[src/rtl/board_pkg.sv]
// Shared checkerboard definitions: cell encodings, board geometry and the
// scanner state encoding. The memory reset block uses CELL_EMPTY from here.
package board_pkg;

    localparam int BOARD_ADDR_W = 6;
    localparam int BOARD_DEPTH  = 64;

    localparam logic [1:0] CELL_EMPTY = 2'b00;
    localparam logic [1:0] CELL_BLACK = 2'b01;
    localparam logic [1:0] CELL_WHITE = 2'b10;
    localparam logic [1:0] CELL_RSVD  = 2'b11;

    typedef enum logic [1:0] {
        ST_IDLE = 2'd0,
        ST_SCAN = 2'd1,
        ST_DONE = 2'd2
    } scan_state_e;

endpackage

[src/rtl/board_state_scanner.sv]
// Sweeps every cell of the checkerboard state RAM through its asynchronous
// read port, streams each cell out on a valid/ready interface and keeps
// per-colour counts. Level enable in, sticky done out, matching the memory
// reset block so the controller can sequence both the same way.
module board_state_scanner
    import board_pkg::*;
#(
    parameter int ADDR_W = BOARD_ADDR_W,
    parameter int DEPTH  = BOARD_DEPTH,
    parameter int CNT_W  = ADDR_W + 1
) (
    input  logic              clk,
    input  logic              rst,
    input  logic              en,
    output logic [ADDR_W-1:0] rd_addr,
    input  logic [1:0]        rd_data,
    output logic              out_valid,
    input  logic              out_ready,
    output logic [ADDR_W-1:0] out_addr,
    output logic [1:0]        out_data,
    output logic [CNT_W-1:0]  cnt_empty,
    output logic [CNT_W-1:0]  cnt_black,
    output logic [CNT_W-1:0]  cnt_white,
    output logic              bad_cell,
    output logic              done
);

    scan_state_e       state_q, state_d;
    logic [ADDR_W-1:0] addr_q, addr_d;
    logic              last_q, last_d;
    logic              valid_q, valid_d;
    logic [ADDR_W-1:0] out_addr_q, out_addr_d;
    logic [1:0]        out_data_q, out_data_d;
    logic [CNT_W-1:0]  cnt_empty_q, cnt_empty_d;
    logic [CNT_W-1:0]  cnt_black_q, cnt_black_d;
    logic [CNT_W-1:0]  cnt_white_q, cnt_white_d;
    logic              bad_q, bad_d;
    logic              fetch;

    // Next-state, fetch/accept decisions and the RAM read address.
    always_comb begin
        // NOTE: every signal driven here gets a default first; a path that
        // leaves one unassigned would infer a latch.
        state_d     = state_q;
        addr_d      = addr_q;
        last_d      = last_q;
        valid_d     = valid_q;
        out_addr_d  = out_addr_q;
        out_data_d  = out_data_q;
        cnt_empty_d = cnt_empty_q;
        cnt_black_d = cnt_black_q;
        cnt_white_d = cnt_white_q;
        bad_d       = bad_q;
        rd_addr     = '0;
        fetch       = 1'b0;

        case (state_q)
            ST_IDLE: begin
                // Start of a scan clears everything gathered by the last one.
                if (en) begin
                    state_d     = ST_SCAN;
                    addr_d      = '0;
                    last_d      = 1'b0;
                    cnt_empty_d = '0;
                    cnt_black_d = '0;
                    cnt_white_d = '0;
                    bad_d       = 1'b0;
                end
            end

            ST_SCAN: begin
                rd_addr = addr_q;
                if (!en) begin
                    // Abort: drop the pending beat, keep partial counts.
                    state_d = ST_IDLE;
                    valid_d = 1'b0;
                end else begin
                    // Load a new cell when the output register is free or
                    // being drained this cycle, until the last cell is out.
                    fetch = !last_q && (!valid_q || out_ready);
                    if (fetch) begin
                        out_data_d = rd_data;
                        out_addr_d = addr_q;
                        valid_d    = 1'b1;
                        case (rd_data)
                            CELL_EMPTY: cnt_empty_d = cnt_empty_q + CNT_W'(1);
                            CELL_BLACK: cnt_black_d = cnt_black_q + CNT_W'(1);
                            CELL_WHITE: cnt_white_d = cnt_white_q + CNT_W'(1);
                            default:    bad_d       = 1'b1;
                        endcase
                        if (addr_q == ADDR_W'(DEPTH - 1)) begin
                            last_d = 1'b1;
                        end else begin
                            addr_d = addr_q + ADDR_W'(1);
                        end
                    end else if (valid_q && out_ready && last_q) begin
                        // Final beat accepted with nothing left to fetch.
                        valid_d = 1'b0;
                        state_d = ST_DONE;
                    end
                end
            end

            ST_DONE: begin
                valid_d = 1'b0;
                if (!en) begin
                    state_d = ST_IDLE;
                end
            end

            default: begin
                state_d = ST_IDLE;
                valid_d = 1'b0;
            end
        endcase
    end

    // State and datapath registers, cleared asynchronously.
    always_ff @(posedge clk or posedge rst) begin
        // NOTE: sequential state uses non-blocking assignments so every
        // register samples the pre-edge values regardless of statement order.
        if (rst) begin
            state_q     <= ST_IDLE;
            addr_q      <= '0;
            last_q      <= 1'b0;
            valid_q     <= 1'b0;
            out_addr_q  <= '0;
            out_data_q  <= '0;
            cnt_empty_q <= '0;
            cnt_black_q <= '0;
            cnt_white_q <= '0;
            bad_q       <= 1'b0;
        end else begin
            state_q     <= state_d;
            addr_q      <= addr_d;
            last_q      <= last_d;
            valid_q     <= valid_d;
            out_addr_q  <= out_addr_d;
            out_data_q  <= out_data_d;
            cnt_empty_q <= cnt_empty_d;
            cnt_black_q <= cnt_black_d;
            cnt_white_q <= cnt_white_d;
            bad_q       <= bad_d;
        end
    end

    assign out_valid = valid_q;
    assign out_addr  = out_addr_q;
    assign out_data  = out_data_q;
    assign cnt_empty = cnt_empty_q;
    assign cnt_black = cnt_black_q;
    assign cnt_white = cnt_white_q;
    assign bad_cell  = bad_q;
    assign done      = (state_q == ST_DONE);

    // Each cell bumps at most one counter once per scan, so the total can
    // never pass the board size; no saturation is built in.
    logic [CNT_W+1:0] cnt_sum;
    assign cnt_sum = {2'b00, cnt_empty_q} + {2'b00, cnt_black_q} + {2'b00, cnt_white_q};

    cnt_bound_a: assert property (@(posedge clk) disable iff (rst)
        cnt_sum <= (CNT_W + 2)'(DEPTH));

endmodule
[config.mk]
export PLATFORM = asap7
export DESIGN_NAME = board_state_scanner
export DESIGN_NICKNAME = d
export VERILOG_FILES = /design/src/rtl/board_pkg.sv /design/src/rtl/board_state_scanner.sv
export SDC_FILE = /design/constraint.sdc
export NUM_CORES = 1
export LEC_CHECK = 0
export BUFFER_PORTS_ARGS = -buffer_cell BUFx2_ASAP7_75t_R
export CORE_AREA = 1 1 8.9 9.1
export CORNER = TC
export CTS_CLUSTER_DIAMETER = 15
export DETAILED_ROUTE_END_ITERATION = 16
export DIE_AREA = 0 0 9.9 10.1
export PLACE_DENSITY = 0.78
export SYNTH_ARGS = -nofsm -noshare
export SYNTH_HDL_FRONTEND = slang
export SYNTH_SLANG_ARGS = --single-unit
[constraint.sdc]
# times in ps, capacitances in fF
create_clock -name clk -period 330 [get_ports clk]
set_input_delay 33 -clock clk [delete_from_list [all_inputs] [get_ports clk]]
set_output_delay 33 -clock clk [all_outputs]
set_load 2 [all_outputs]
[asap7_excerpts/config.mk]
# From asap7/config.mk (excerpt)
# The design's config.mk overrides what is set with ?=.
export DONT_USE_CELLS          = *x1p*_ASAP7* *xp*_ASAP7*
export DONT_USE_CELLS          += SDF* ICG*
export IO_PLACER_H             ?= M4
export IO_PLACER_V             ?= M5
export MIN_ROUTING_LAYER       ?= M2
export MIN_CLK_ROUTING_LAYER   ?= M4
export MAX_ROUTING_LAYER       ?= M7
[asap7_excerpts/tech.lef]
# From asap7/lef/asap7_tech_1x_201209.lef (excerpt)
LAYER M2
  TYPE ROUTING ;
  DIRECTION HORIZONTAL ;
  WIDTH 0.018 ;
  PITCH 0.045 0.036 ;
END M2
LAYER M3
  TYPE ROUTING ;
  DIRECTION VERTICAL ;
  PITCH 0.036 ;
  WIDTH 0.018 ;
END M3
LAYER M4
  TYPE ROUTING ;
  DIRECTION HORIZONTAL ;
  PITCH 0.048 ;
  WIDTH 0.024 ;
END M4
LAYER M5
  TYPE ROUTING ;
  DIRECTION VERTICAL ;
  PITCH 0.048 ;
  WIDTH 0.024 ;
END M5
LAYER M6
  TYPE ROUTING ;
  DIRECTION HORIZONTAL ;
  PITCH 0.064 ;
  WIDTH 0.032 ;
END M6
LAYER M7
  TYPE ROUTING ;
  DIRECTION VERTICAL ;
  PITCH 0.064 ;
  WIDTH 0.032 ;
  TYPE ROUTING ;
  DIRECTION VERTICAL ;
END M7
# From asap7/lef/asap7sc7p5t_28_R_1x_220121a.lef (excerpt)
SITE asap7sc7p5t
  CLASS CORE ;
  SIZE 0.054 BY 0.270 ;
END asap7sc7p5t
[asap7_excerpts/setRC.tcl]
# From asap7/setRC.tcl (excerpt)
# kohm/um and fF/um, for estimates until the routed wires are extracted.
set_layer_rc -layer M2 -resistance 4.62311E-02 -capacitance 1.84542E-01
set_layer_rc -layer M3 -resistance 3.63251E-02 -capacitance 1.53955E-01
set_layer_rc -layer M4 -resistance 2.03083E-02 -capacitance 1.89434E-01
set_layer_rc -layer M5 -resistance 1.93005E-02 -capacitance 1.71593E-01
set_layer_rc -layer M6 -resistance 1.18619E-02 -capacitance 1.76146E-01
set_layer_rc -layer M7 -resistance 1.25311E-02 -capacitance 1.47030E-01
set_wire_rc -signal -resistance 3.23151E-02 -capacitance 1.73323E-01
set_wire_rc -clock -resistance 5.13971E-02 -capacitance 1.44549E-01
[asap7_excerpts/cells.lib]
/* Excerpt of the cell library that the flow read, with its values unchanged. Cells: for some kinds
   of gate, the type with the most total area after synthesis. It also covers part of the worst
   setup path after synthesis. Delay tables are given for some arcs of that path, cut to the rows
   and columns near its slews and loads. Of an arc's conditions, only those that set its delay on
   the path are kept. The other tables are samples, cut to their first index points. Units and
   nominal conditions, the same in each file, are given once. Everything else is left out. */
/* asap7/lib/NLDM/asap7sc7p5t_AO_RVT_TT_nldm_211120.lib.gz */
library (asap7sc7p5t_AO_RVT_TT_nldm_211120) {
  delay_model : table_lookup;
  capacitive_load_unit (1,ff);
  leakage_power_unit : "1pW";
  time_unit : "1ps";
  voltage_unit : "1V";
  nom_temperature : 25;
  nom_voltage : 0.7;
  operating_conditions (PVT_0P7V_25C) {
    process : 1;
    temperature : 25;
    voltage : 0.7;
  }
  cell (AO21x1_ASAP7_75t_R) {
    area : 0.08748;
    leakage_power () {
      value : 121.333;
    }
    pin (Y) {
      direction : output;
      function : "(A1 * A2) + (B)";
      max_capacitance : 46.08;
    }
    pin (A1) {
      direction : input;
      capacitance : 0.556025;
    }
    pin (A2) {
      direction : input;
      capacitance : 0.57002;
    }
    pin (B) {
      direction : input;
      capacitance : 0.570737;
    }
  }
}
/* asap7/lib/NLDM/asap7sc7p5t_INVBUF_RVT_TT_nldm_220122.lib.gz */
library (asap7sc7p5t_INVBUF_RVT_TT_nldm_211120) {
  cell (INVx1_ASAP7_75t_R) {
    area : 0.04374;
    leakage_power () {
      value : 51.1588;
    }
    pin (Y) {
      direction : output;
      function : "!A";
      max_capacitance : 46.08;
    }
    pin (A) {
      direction : input;
      capacitance : 0.619928;
    }
  }
}
/* asap7/lib/NLDM/asap7sc7p5t_OA_RVT_TT_nldm_211120.lib.gz */
library (asap7sc7p5t_OA_RVT_TT_nldm_211120) {
  lu_table_template (delay_template_7x7_x1) {
    variable_1 : input_net_transition;
    variable_2 : total_output_net_capacitance;
  }
  power_lut_template (power_template_7x7_x1) {
    variable_1 : input_transition_time;
    variable_2 : total_output_net_capacitance;
  }
  cell (OA21x2_ASAP7_75t_R) {
    area : 0.10206;
    leakage_power () {
      value : 177.822;
    }
    pin (Y) {
      direction : output;
      function : "(A1 * B) + (A2 * B)";
      max_capacitance : 92.16;
      internal_power () {
        related_pin : "B";
        when : "(!A1 * A2)";
        rise_power (power_template_7x7_x1) {
          index_1 ("5, 10, 20");
          index_2 ("1.44, 2.88, 5.76");
          values ( \
            "0.171632, 0.179926, 0.188341", \
            "0.167973, 0.176017, 0.184647", \
            "0.163838, 0.167562, 0.176935" \
          );
        }
      }
    }
    pin (A1) {
      direction : input;
      capacitance : 0.554684;
    }
    pin (A2) {
      direction : input;
      capacitance : 0.584891;
    }
    pin (B) {
      direction : input;
      capacitance : 0.572654;
    }
  }
  cell (OAI21x1_ASAP7_75t_R) {
    area : 0.11664;
    pin (Y) {
      direction : output;
      function : "(!A1 * !A2) + (!B)";
      max_capacitance : 46.08;
      timing () {
        related_pin : "B";
        timing_sense : negative_unate;
        timing_type : combinational;
        when : "(!A1 * A2)";
        cell_rise (delay_template_7x7_x1) {
          index_1 ("10, 20, 40");
          index_2 ("0.72, 1.44");
          values ( \
            "7.60253, 9.22537", \
            "10.0604, 12.2765", \
            "13.3827, 16.5399" \
          );
        }
      }
    }
    pin (A1) {
      direction : input;
      capacitance : 1.1124;
    }
    pin (A2) {
      direction : input;
      capacitance : 0.952497;
    }
    pin (B) {
      direction : input;
      capacitance : 1.25069;
    }
  }
}
/* asap7/lib/NLDM/asap7sc7p5t_SEQ_RVT_TT_nldm_220123.lib */
library (asap7sc7p5t_SEQ_RVT_TT_nldm_220123) {
  lu_table_template (delay_template_7x7) {
    variable_1 : input_net_transition;
    variable_2 : total_output_net_capacitance;
  }
  power_lut_template (passive_power_template_7x1) {
    variable_1 : input_transition_time;
  }
  cell (DFFASRHQNx1_ASAP7_75t_R) {
    area : 0.37908;
    leakage_power () {
      value : 288.555;
    }
    pin (QN) {
      direction : output;
      function : "IQN";
      max_capacitance : 46.08;
      timing () {
        related_pin : "CLK";
        timing_sense : non_unate;
        timing_type : rising_edge;
        cell_fall (delay_template_7x7) {
          index_1 ("5, 10");
          index_2 ("2.88, 5.76, 11.52");
          values ( \
            "67.2161, 80.6453, 102.26", \
            "68.9454, 82.3745, 103.994" \
          );
        }
      }
    }
    pin (CLK) {
      direction : input;
      capacitance : 0.462899;
      internal_power () {
        when : "(!D * !RESETN * !SETN * !QN)";
        rise_power (passive_power_template_7x1) {
          index_1 ("5, 10");
          values ( \
            "0.267014, 0.264108" \
          );
        }
      }
    }
    pin (D) {
      direction : input;
      capacitance : 0.561679;
    }
    pin (RESETN) {
      direction : input;
      capacitance : 0.73979;
    }
    pin (SETN) {
      direction : input;
      capacitance : 1.07945;
    }
    ff (IQN,IQNN) {
      clear : "!SETN";
      clocked_on : "CLK";
      next_state : "!D";
      preset : "!RESETN";
    }
  }
}
/* asap7/lib/NLDM/asap7sc7p5t_SIMPLE_RVT_TT_nldm_211120.lib.gz */
library (asap7sc7p5t_SIMPLE_RVT_TT_nldm_211120) {
  lu_table_template (delay_template_7x7_x1) {
    variable_1 : input_net_transition;
    variable_2 : total_output_net_capacitance;
  }
  cell (OR3x1_ASAP7_75t_R) {
    area : 0.08748;
    pin (Y) {
      direction : output;
      function : "(A) + (B) + (C)";
      max_capacitance : 46.08;
      timing () {
        related_pin : "C";
        timing_sense : positive_unate;
        timing_type : combinational;
        cell_fall (delay_template_7x7_x1) {
          index_1 ("20, 40");
          index_2 ("0.72, 1.44");
          values ( \
            "31.1625, 34.7543", \
            "34.8504, 38.4776" \
          );
        }
      }
    }
    pin (A) {
      direction : input;
      capacitance : 0.591509;
    }
    pin (B) {
      direction : input;
      capacitance : 0.553062;
    }
    pin (C) {
      direction : input;
      capacitance : 0.553348;
    }
  }
  cell (OR4x1_ASAP7_75t_R) {
    area : 0.10206;
    pin (Y) {
      direction : output;
      function : "(A) + (B) + (C) + (D)";
      max_capacitance : 46.08;
      timing () {
        related_pin : "A";
        timing_sense : positive_unate;
        timing_type : combinational;
        cell_fall (delay_template_7x7_x1) {
          index_1 ("40, 80");
          index_2 ("1.44, 2.88");
          values ( \
            "44.657, 51.1899", \
            "53.5045, 60.4767" \
          );
        }
      }
    }
    pin (A) {
      direction : input;
      capacitance : 0.596175;
    }
    pin (B) {
      direction : input;
      capacitance : 0.551855;
    }
    pin (C) {
      direction : input;
      capacitance : 0.547777;
    }
    pin (D) {
      direction : input;
      capacitance : 0.567232;
    }
  }
  cell (OR5x1_ASAP7_75t_R) {
    area : 0.11664;
    pin (Y) {
      direction : output;
      function : "(A) + (B) + (C) + (D) + (E)";
      max_capacitance : 46.08;
      timing () {
        related_pin : "E";
        timing_sense : positive_unate;
        timing_type : combinational;
        cell_fall (delay_template_7x7_x1) {
          index_1 ("10, 20, 40");
          index_2 ("0.72, 1.44, 2.88");
          values ( \
            "46.5301, 51.051, 58.3369", \
            "48.4148, 52.9409, 60.2208", \
            "51.6454, 56.1852, 63.4548" \
          );
        }
      }
    }
    pin (A) {
      direction : input;
      capacitance : 0.516661;
    }
    pin (B) {
      direction : input;
      capacitance : 0.469667;
    }
    pin (C) {
      direction : input;
      capacitance : 0.468006;
    }
    pin (D) {
      direction : input;
      capacitance : 0.468636;
    }
    pin (E) {
      direction : input;
      capacitance : 0.505944;
    }
  }
}
Word level (Yosys, flattened, before mapping):

Cells that the tools add are included.

* $add $sub $neg: 4
* equal/unequal tests: 18
* muxes and demuxes: 38
* bitwise gates (word level): 1
* reduce and logical (&&, ||, !) cells: 19

Operators with widths (count)
* two-way mux 7 bit: 10
* case mux 7 bit (2 select lines): 3
* two-way mux 6 bit: 5
* AND reduction 5 bit: 6
* adder 7 x 1 -> 7 bit (second input constant): 3
* != test 2 bit (second input constant): 7
* case mux 6 bit (2 select lines): 1
* two-way mux 1 bit: 10
* two-way mux 2 bit: 5
* adder 6 x 1 -> 6 bit (second input constant): 1
* equality test 6 bit (second input constant): 1
* != test 2 x 1 -> 1 bit (second input constant): 3
* != test 3 bit (second input constant): 2
* case mux 1 bit (2 select lines): 3
* case mux 2 bit (3 select lines): 1
* equality test 2 x 1 -> 1 bit (second input constant): 2
* equality test 2 bit (second input constant): 2
* zero test 2 bit: 2
* != test 4 bit (second input constant): 1
* AND reduction 4 bit: 1
* logical AND 1 bit: 3
* AND reduction 3 bit: 1
* OR reduction 3 bit: 1
* zero test 1 bit: 2
* 4 further kinds: 4

* register bits: 40
* output and inout bits: 38
* logic and storage cells: 90

Depth between registers and ports, before layout:

* depth in word-level cells: 6
* gate-level depth with buffers: 6
* mapped depth without buffers: 4

Worst setup path before layout:

No wires, ideal clock.

* kind: reg2reg
* start: register cnt_empty_q[0], in the netlist cnt_empty[0]
* end: register cnt_empty_q[6], in the netlist cnt_empty[6]
* library setup time: 26.9 ps
* arrival time: 217.3 ps
* path slack: 85.8 ps
* cell stages (with the launch flop): 5
* clock period less this slack: 244.2 ps
* cells stage by stage: DFFASRHQNx1 -> OR4x1 -> OR5x1 -> OR3x1 -> OAI21x1

* longest elaborated chain between the ends: 5

Ends and longest elaborated chain
* start: declaration: RTL line board_state_scanner.sv:34 `logic [CNT_W-1:0] cnt_empty_q, cnt_empty_d;`
* start signal: assignment: RTL line board_state_scanner.sv:140 `cnt_empty_q <= cnt_empty_d;`
* adder 7 x 1 -> 7 bit: RTL line board_state_scanner.sv:86 `CELL_EMPTY: cnt_empty_d = cnt_empty_q + CNT_W'(1);`
* two-way mux 7 bit: RTL line board_state_scanner.sv:85 `case (rd_data)`
* two-way mux 7 bit: RTL line board_state_scanner.sv:81 `if (fetch) begin`
* two-way mux 7 bit: RTL line board_state_scanner.sv:73 `if (!en) begin`
* case mux 7 bit (2 select lines): RTL line board_state_scanner.sv:57 `case (state_q)`

Every way passes these cells. The select of a mux whose other input is x is not followed.
A chain may end at the register's enable or synchronous reset.

Worst setup path in the final report:

* start: register state_q[0]
* end: output port rd_addr[1]

* longest elaborated chain between the ends: 2

Ends and longest elaborated chain
* start: declaration: RTL line board_state_scanner.sv:28 `scan_state_e state_q, state_d;`
* start signal: assignment: RTL line board_state_scanner.sv:134 `state_q <= state_d;`
* equality test 2 x 1 -> 1 bit: RTL line board_state_scanner.sv:57
* two-way mux 6 bit: RTL line board_state_scanner.sv:57
* end: declaration: RTL line board_state_scanner.sv:15 `output logic [ADDR_W-1:0] rd_addr,`

Every way passes these cells.

Use of the excerpt's cells after synthesis:

Cells by type
* DFFASRHQNx1: count 40, area 15.163 µm²
* OA21x2: count 27, area 2.756 µm²
* INVx1: count 42, area 1.837 µm²
* AO21x1: count 19, area 1.662 µm²
* OAI21x1: count 13, area 1.516 µm²
* OR3x1: count 12, area 1.050 µm²
* OR5x1: count 6, area 0.700 µm²
* OR4x1: count 6, area 0.612 µm²
* types not in the excerpt (25): count 79, area 7.946 µm²
* total: count 244, area 33.242 µm²

Worst setup path after synthesis, arc by arc:

No wires, ideal clock.

* kind: reg2reg
* launch clock arrival: 0.0 ps

Arc by arc
* DFFASRHQNx1: arc CLK -> QN, edges rise -> fall, slew at the input 0.0 ps, fanout 6, load capacitance 4.11 fF, arc delay 71.2 ps
* OR4x1: arc A -> Y, edges fall -> fall, slew at the input 46.0 ps, fanout 4, load capacitance 2.14 fF, arc delay 49.2 ps
* OR5x1: arc E -> Y, edges fall -> fall, slew at the input 24.3 ps, fanout 2, load capacitance 1.52 fF, arc delay 54.0 ps
* OR3x1: arc C -> Y, edges fall -> fall, slew at the input 22.3 ps, fanout 1, load capacitance 1.25 fF, arc delay 34.2 ps
* OAI21x1: arc B -> Y, edges fall -> rise, slew at the input 15.7 ps, fanout 1, load capacitance 0.56 fF, arc delay 8.6 ps

* arrival time: 217.3 ps
* data required time: 303.1 ps
* path slack: 85.8 ps

==> results.cfg <==
[min_path]
worstHoldPathType = in -> reg

[place]
io_buffers = 43
gp_congestion = 0.5438
dpl.hpwl_um = 445.4

[clock_tree]
htree_levels = 2
clock_latency_ps = 53
cts.sinks = 40
cts_tree = built
cts_max_path_buffers = 2
clkSlewWorstSetupHoldPaths_ps = 36
cts_buffers = 5
cts_setup_buffers = 0
root_buffer = BUFx2

[timing]
hold_viol = 0
setup_viol = 0
fin_crit_ps = 303.9
max_slew_margin_pct = 56.21
rsz0062_at_grt = false
fin_crit_sh_pct = 92.09
worst_clock_skew_ps = 5.482
setup_tns_ps = 0
worstMarginPinSlew_ps = 140.1
max_freq_ghz = 3.291
final_max_slew_viol_count = 0

[critical_path]
slowest_delay_ps = 82
crit_family = flip-flops
cp_data_arrival_time_ps = 271
path_cells = INVx1 > NAND2x2 > NOR2x1 > BUFx2
crit_buf_inv = 2
required_ps = 297
endpoint_kind = primary output
cp_slowest_cell = DFFASRHQNx1
startpoint_type = flip-flop
crit_type = reg -> out
path_max_fanout = 12

[die]
fp.dieW_um = 9.900
ioPinCount = 44
die_h_um = 10.10
core_sq_um = 61.31
start_util_pct = 54.22
die_area_sq_um = 99.99
core.rowCount = 29

[synthesis]
ys_seq_elements = 40
yosysWarnings = 1
yosysSeqAreaShare_pct = 45.61
synth_cell_type_count = 33
syn_avg_cell_area_sq_um = 0.1362
syn_inst = 244
netlist_area_sq_um = 33.24

[detailed_routing]
firstDrtPassIters = 4
initialDrtViolationCount = 47
wl_per_cell_um = 1.592
viasPerCell = 6.400
drt_wl_total_um = 613
wl_m4_um = 66
wl_m2_um = 214
m3_length_um = 310
vias = 2464
drt.antenna.violating_nets = 0
drc = 0

[global_route]
grt_pass1_vias = 2350
overflow = 0
grt_max_degree = 41
grt_pass1_wl_mm = 1.015
gr-usage-all-layers_pct = 7.834

[final_layout]
drive_gt1_share_pct = 32.42
syn2layout_area_growth_pct = 19.61
layout_commonest_cell = BUFx2
diodes = 0
final_cell_mix = 51 x BUFx2, 42 x INVx1, 40 x DFFASRHQNx1, 40 x TIEHIx1, 27 x OA21x2
fin_nets = 332

[status]
status = complete, no violations

[power]
power_leakage_nw = 27.87
ir_drop_mv = 2.348
fin_total_pwr_w = 0.0003443
p_per_area_nw_per_um2 = 8659

[flow_run]
cap_viol_max_count = 0
## metrics by stage
step,worst slack [ps],hold WS (ps),util (%),cell area (sq um),instances
global placement,49.69,55.89,63.52,38.94,376
floorplan,85.79,35.33,-,34.95,283
global route,11.33,12.16,64.85,39.76,385
detailed placement,44.02,57.28,63.52,38.94,376
finish,26.11,14.73,64.85,39.76,385
CTS,2.813,14.47,64.76,39.70,385
## area by class of cell
class	instances	area (sq um)
Tie cell	40	1.750
Timing Repair Buffer	48	3.558
Multi-Input combinational cell	149	15.08
Clock buffer	8	0.6853
Inverter	42	1.837
Tap cell	58	1.691
Fill cell	367	21.55
Sequential cell	40	15.16
## cell usage after synthesis
library cell  number  area (sq um)
OAI21x1           13         1.516
OA211x2            6        0.6998
AND2x2             5        0.4374
BUFx4f             1        0.1166
OA21x2            27         2.756
OAI22x1            1        0.1458
AND3x2             1        0.1021
AOI21x1            4        0.4666
NOR2x1            11        0.9623
DFFASRHQNx1       40         15.16
AND5x1             2        0.2333
AND2x4             1        0.1458
OR4x2              1        0.1166
AND4x1             2        0.2041
BUFx3              3        0.2624
INVx1             42         1.837
NAND3x1            1        0.1604
TIEHIx1            1       0.04374
OR2x2              5        0.4374
BUFx2              5        0.3645
AND3x1             7        0.6124
OR5x1              6        0.6998
AOI211x1           1        0.1750
NAND2x1           11        0.9623
OR2x4              1        0.1166
OA22x2             1        0.1458
AO21x1            19         1.662
OR4x1              6        0.6124
AO32x1             3        0.3499
AO21x2             1        0.1021
BUFx6f             3        0.4374
AOI22x1            1        0.1458
OR3x1             12         1.050
## tightest hold or removal path: stages
cell,delay (ps)
BUFx2,15
BUFx2,23
OA21x2,19
## flip-flops by register name, summed over array words and instances (netlist names)
register,flops
addr_q,6
bad_cell,1
out_valid,1
state_q,2
cnt_black,7
cnt_empty,7
cnt_white,7
out_addr,6
out_data,2
last_q,1
## worst paths after layout
| path | start | end | slack, ps | depth (start not counted) |
|---|---|---|---|---|
| worst min-delay path | en | state_q[1]$_DFFE_PP0P_ | 15 | 3 |
| min in group asynchronous | rst | out_addr[3]$_DFFE_PP0P_ | 15 | 3 |
| worst max-delay path | state_q[0]$_DFFE_PP0P_ | rd_addr[1] | 26 | 4 |
| max in group asynchronous | rst | cnt_empty[0]$_DFFE_PP0P_ | 281 | 3 |
| worst min register to register | cnt_white[6]$_DFFE_PP0P_ | cnt_white[6]$_DFFE_PP0P_ | 55 | 1 |
| worst max register to register | state_q[0]$_DFFE_PP0P_ | cnt_black[3]$_DFFE_PP0P_ | 32 | 4 |
## routing by layer
metal,GRT usage (%),share of wire (%),vias up
M1,-,-,956
M2,16.38,35,1336
M5,2.890,3.4,0
M3,16.56,51,140
M6,0,0,0
M4,2.433,11,32
M7,0,0,-
## what timing repair did
item | in CTS | in global routing
endpoints found under the setup margin | 0 | 4
hold endpoints to repair | 2 | 0
hold buffers | 1 | 0
resized for setup | 0 | 1
## where the power goes
| group | internal (W) | switching [W] | leakage [nW] |
|---|---|---|---|
| Combinational | 0.0000542 | 0.0000613 | 20.9 |
| Sequential | 0.000130 | 0.0000228 | 6.23 |
| Clock | 0.0000315 | 0.0000448 | 0.716 |
## cell families (layout without fill, tap and decap cells)
logic type | Yosys count | count (layout) | share of synthesized area [%]
flops | 40 | 40 | 45.61
buf+inv | 54 | 98 | 9.079
simple gates | 72 | 72 | 20.61
other cells | 1 | 40 | 0.1316
compound gates | 77 | 77 | 24.56
Power figures use the tool's default switching activity.
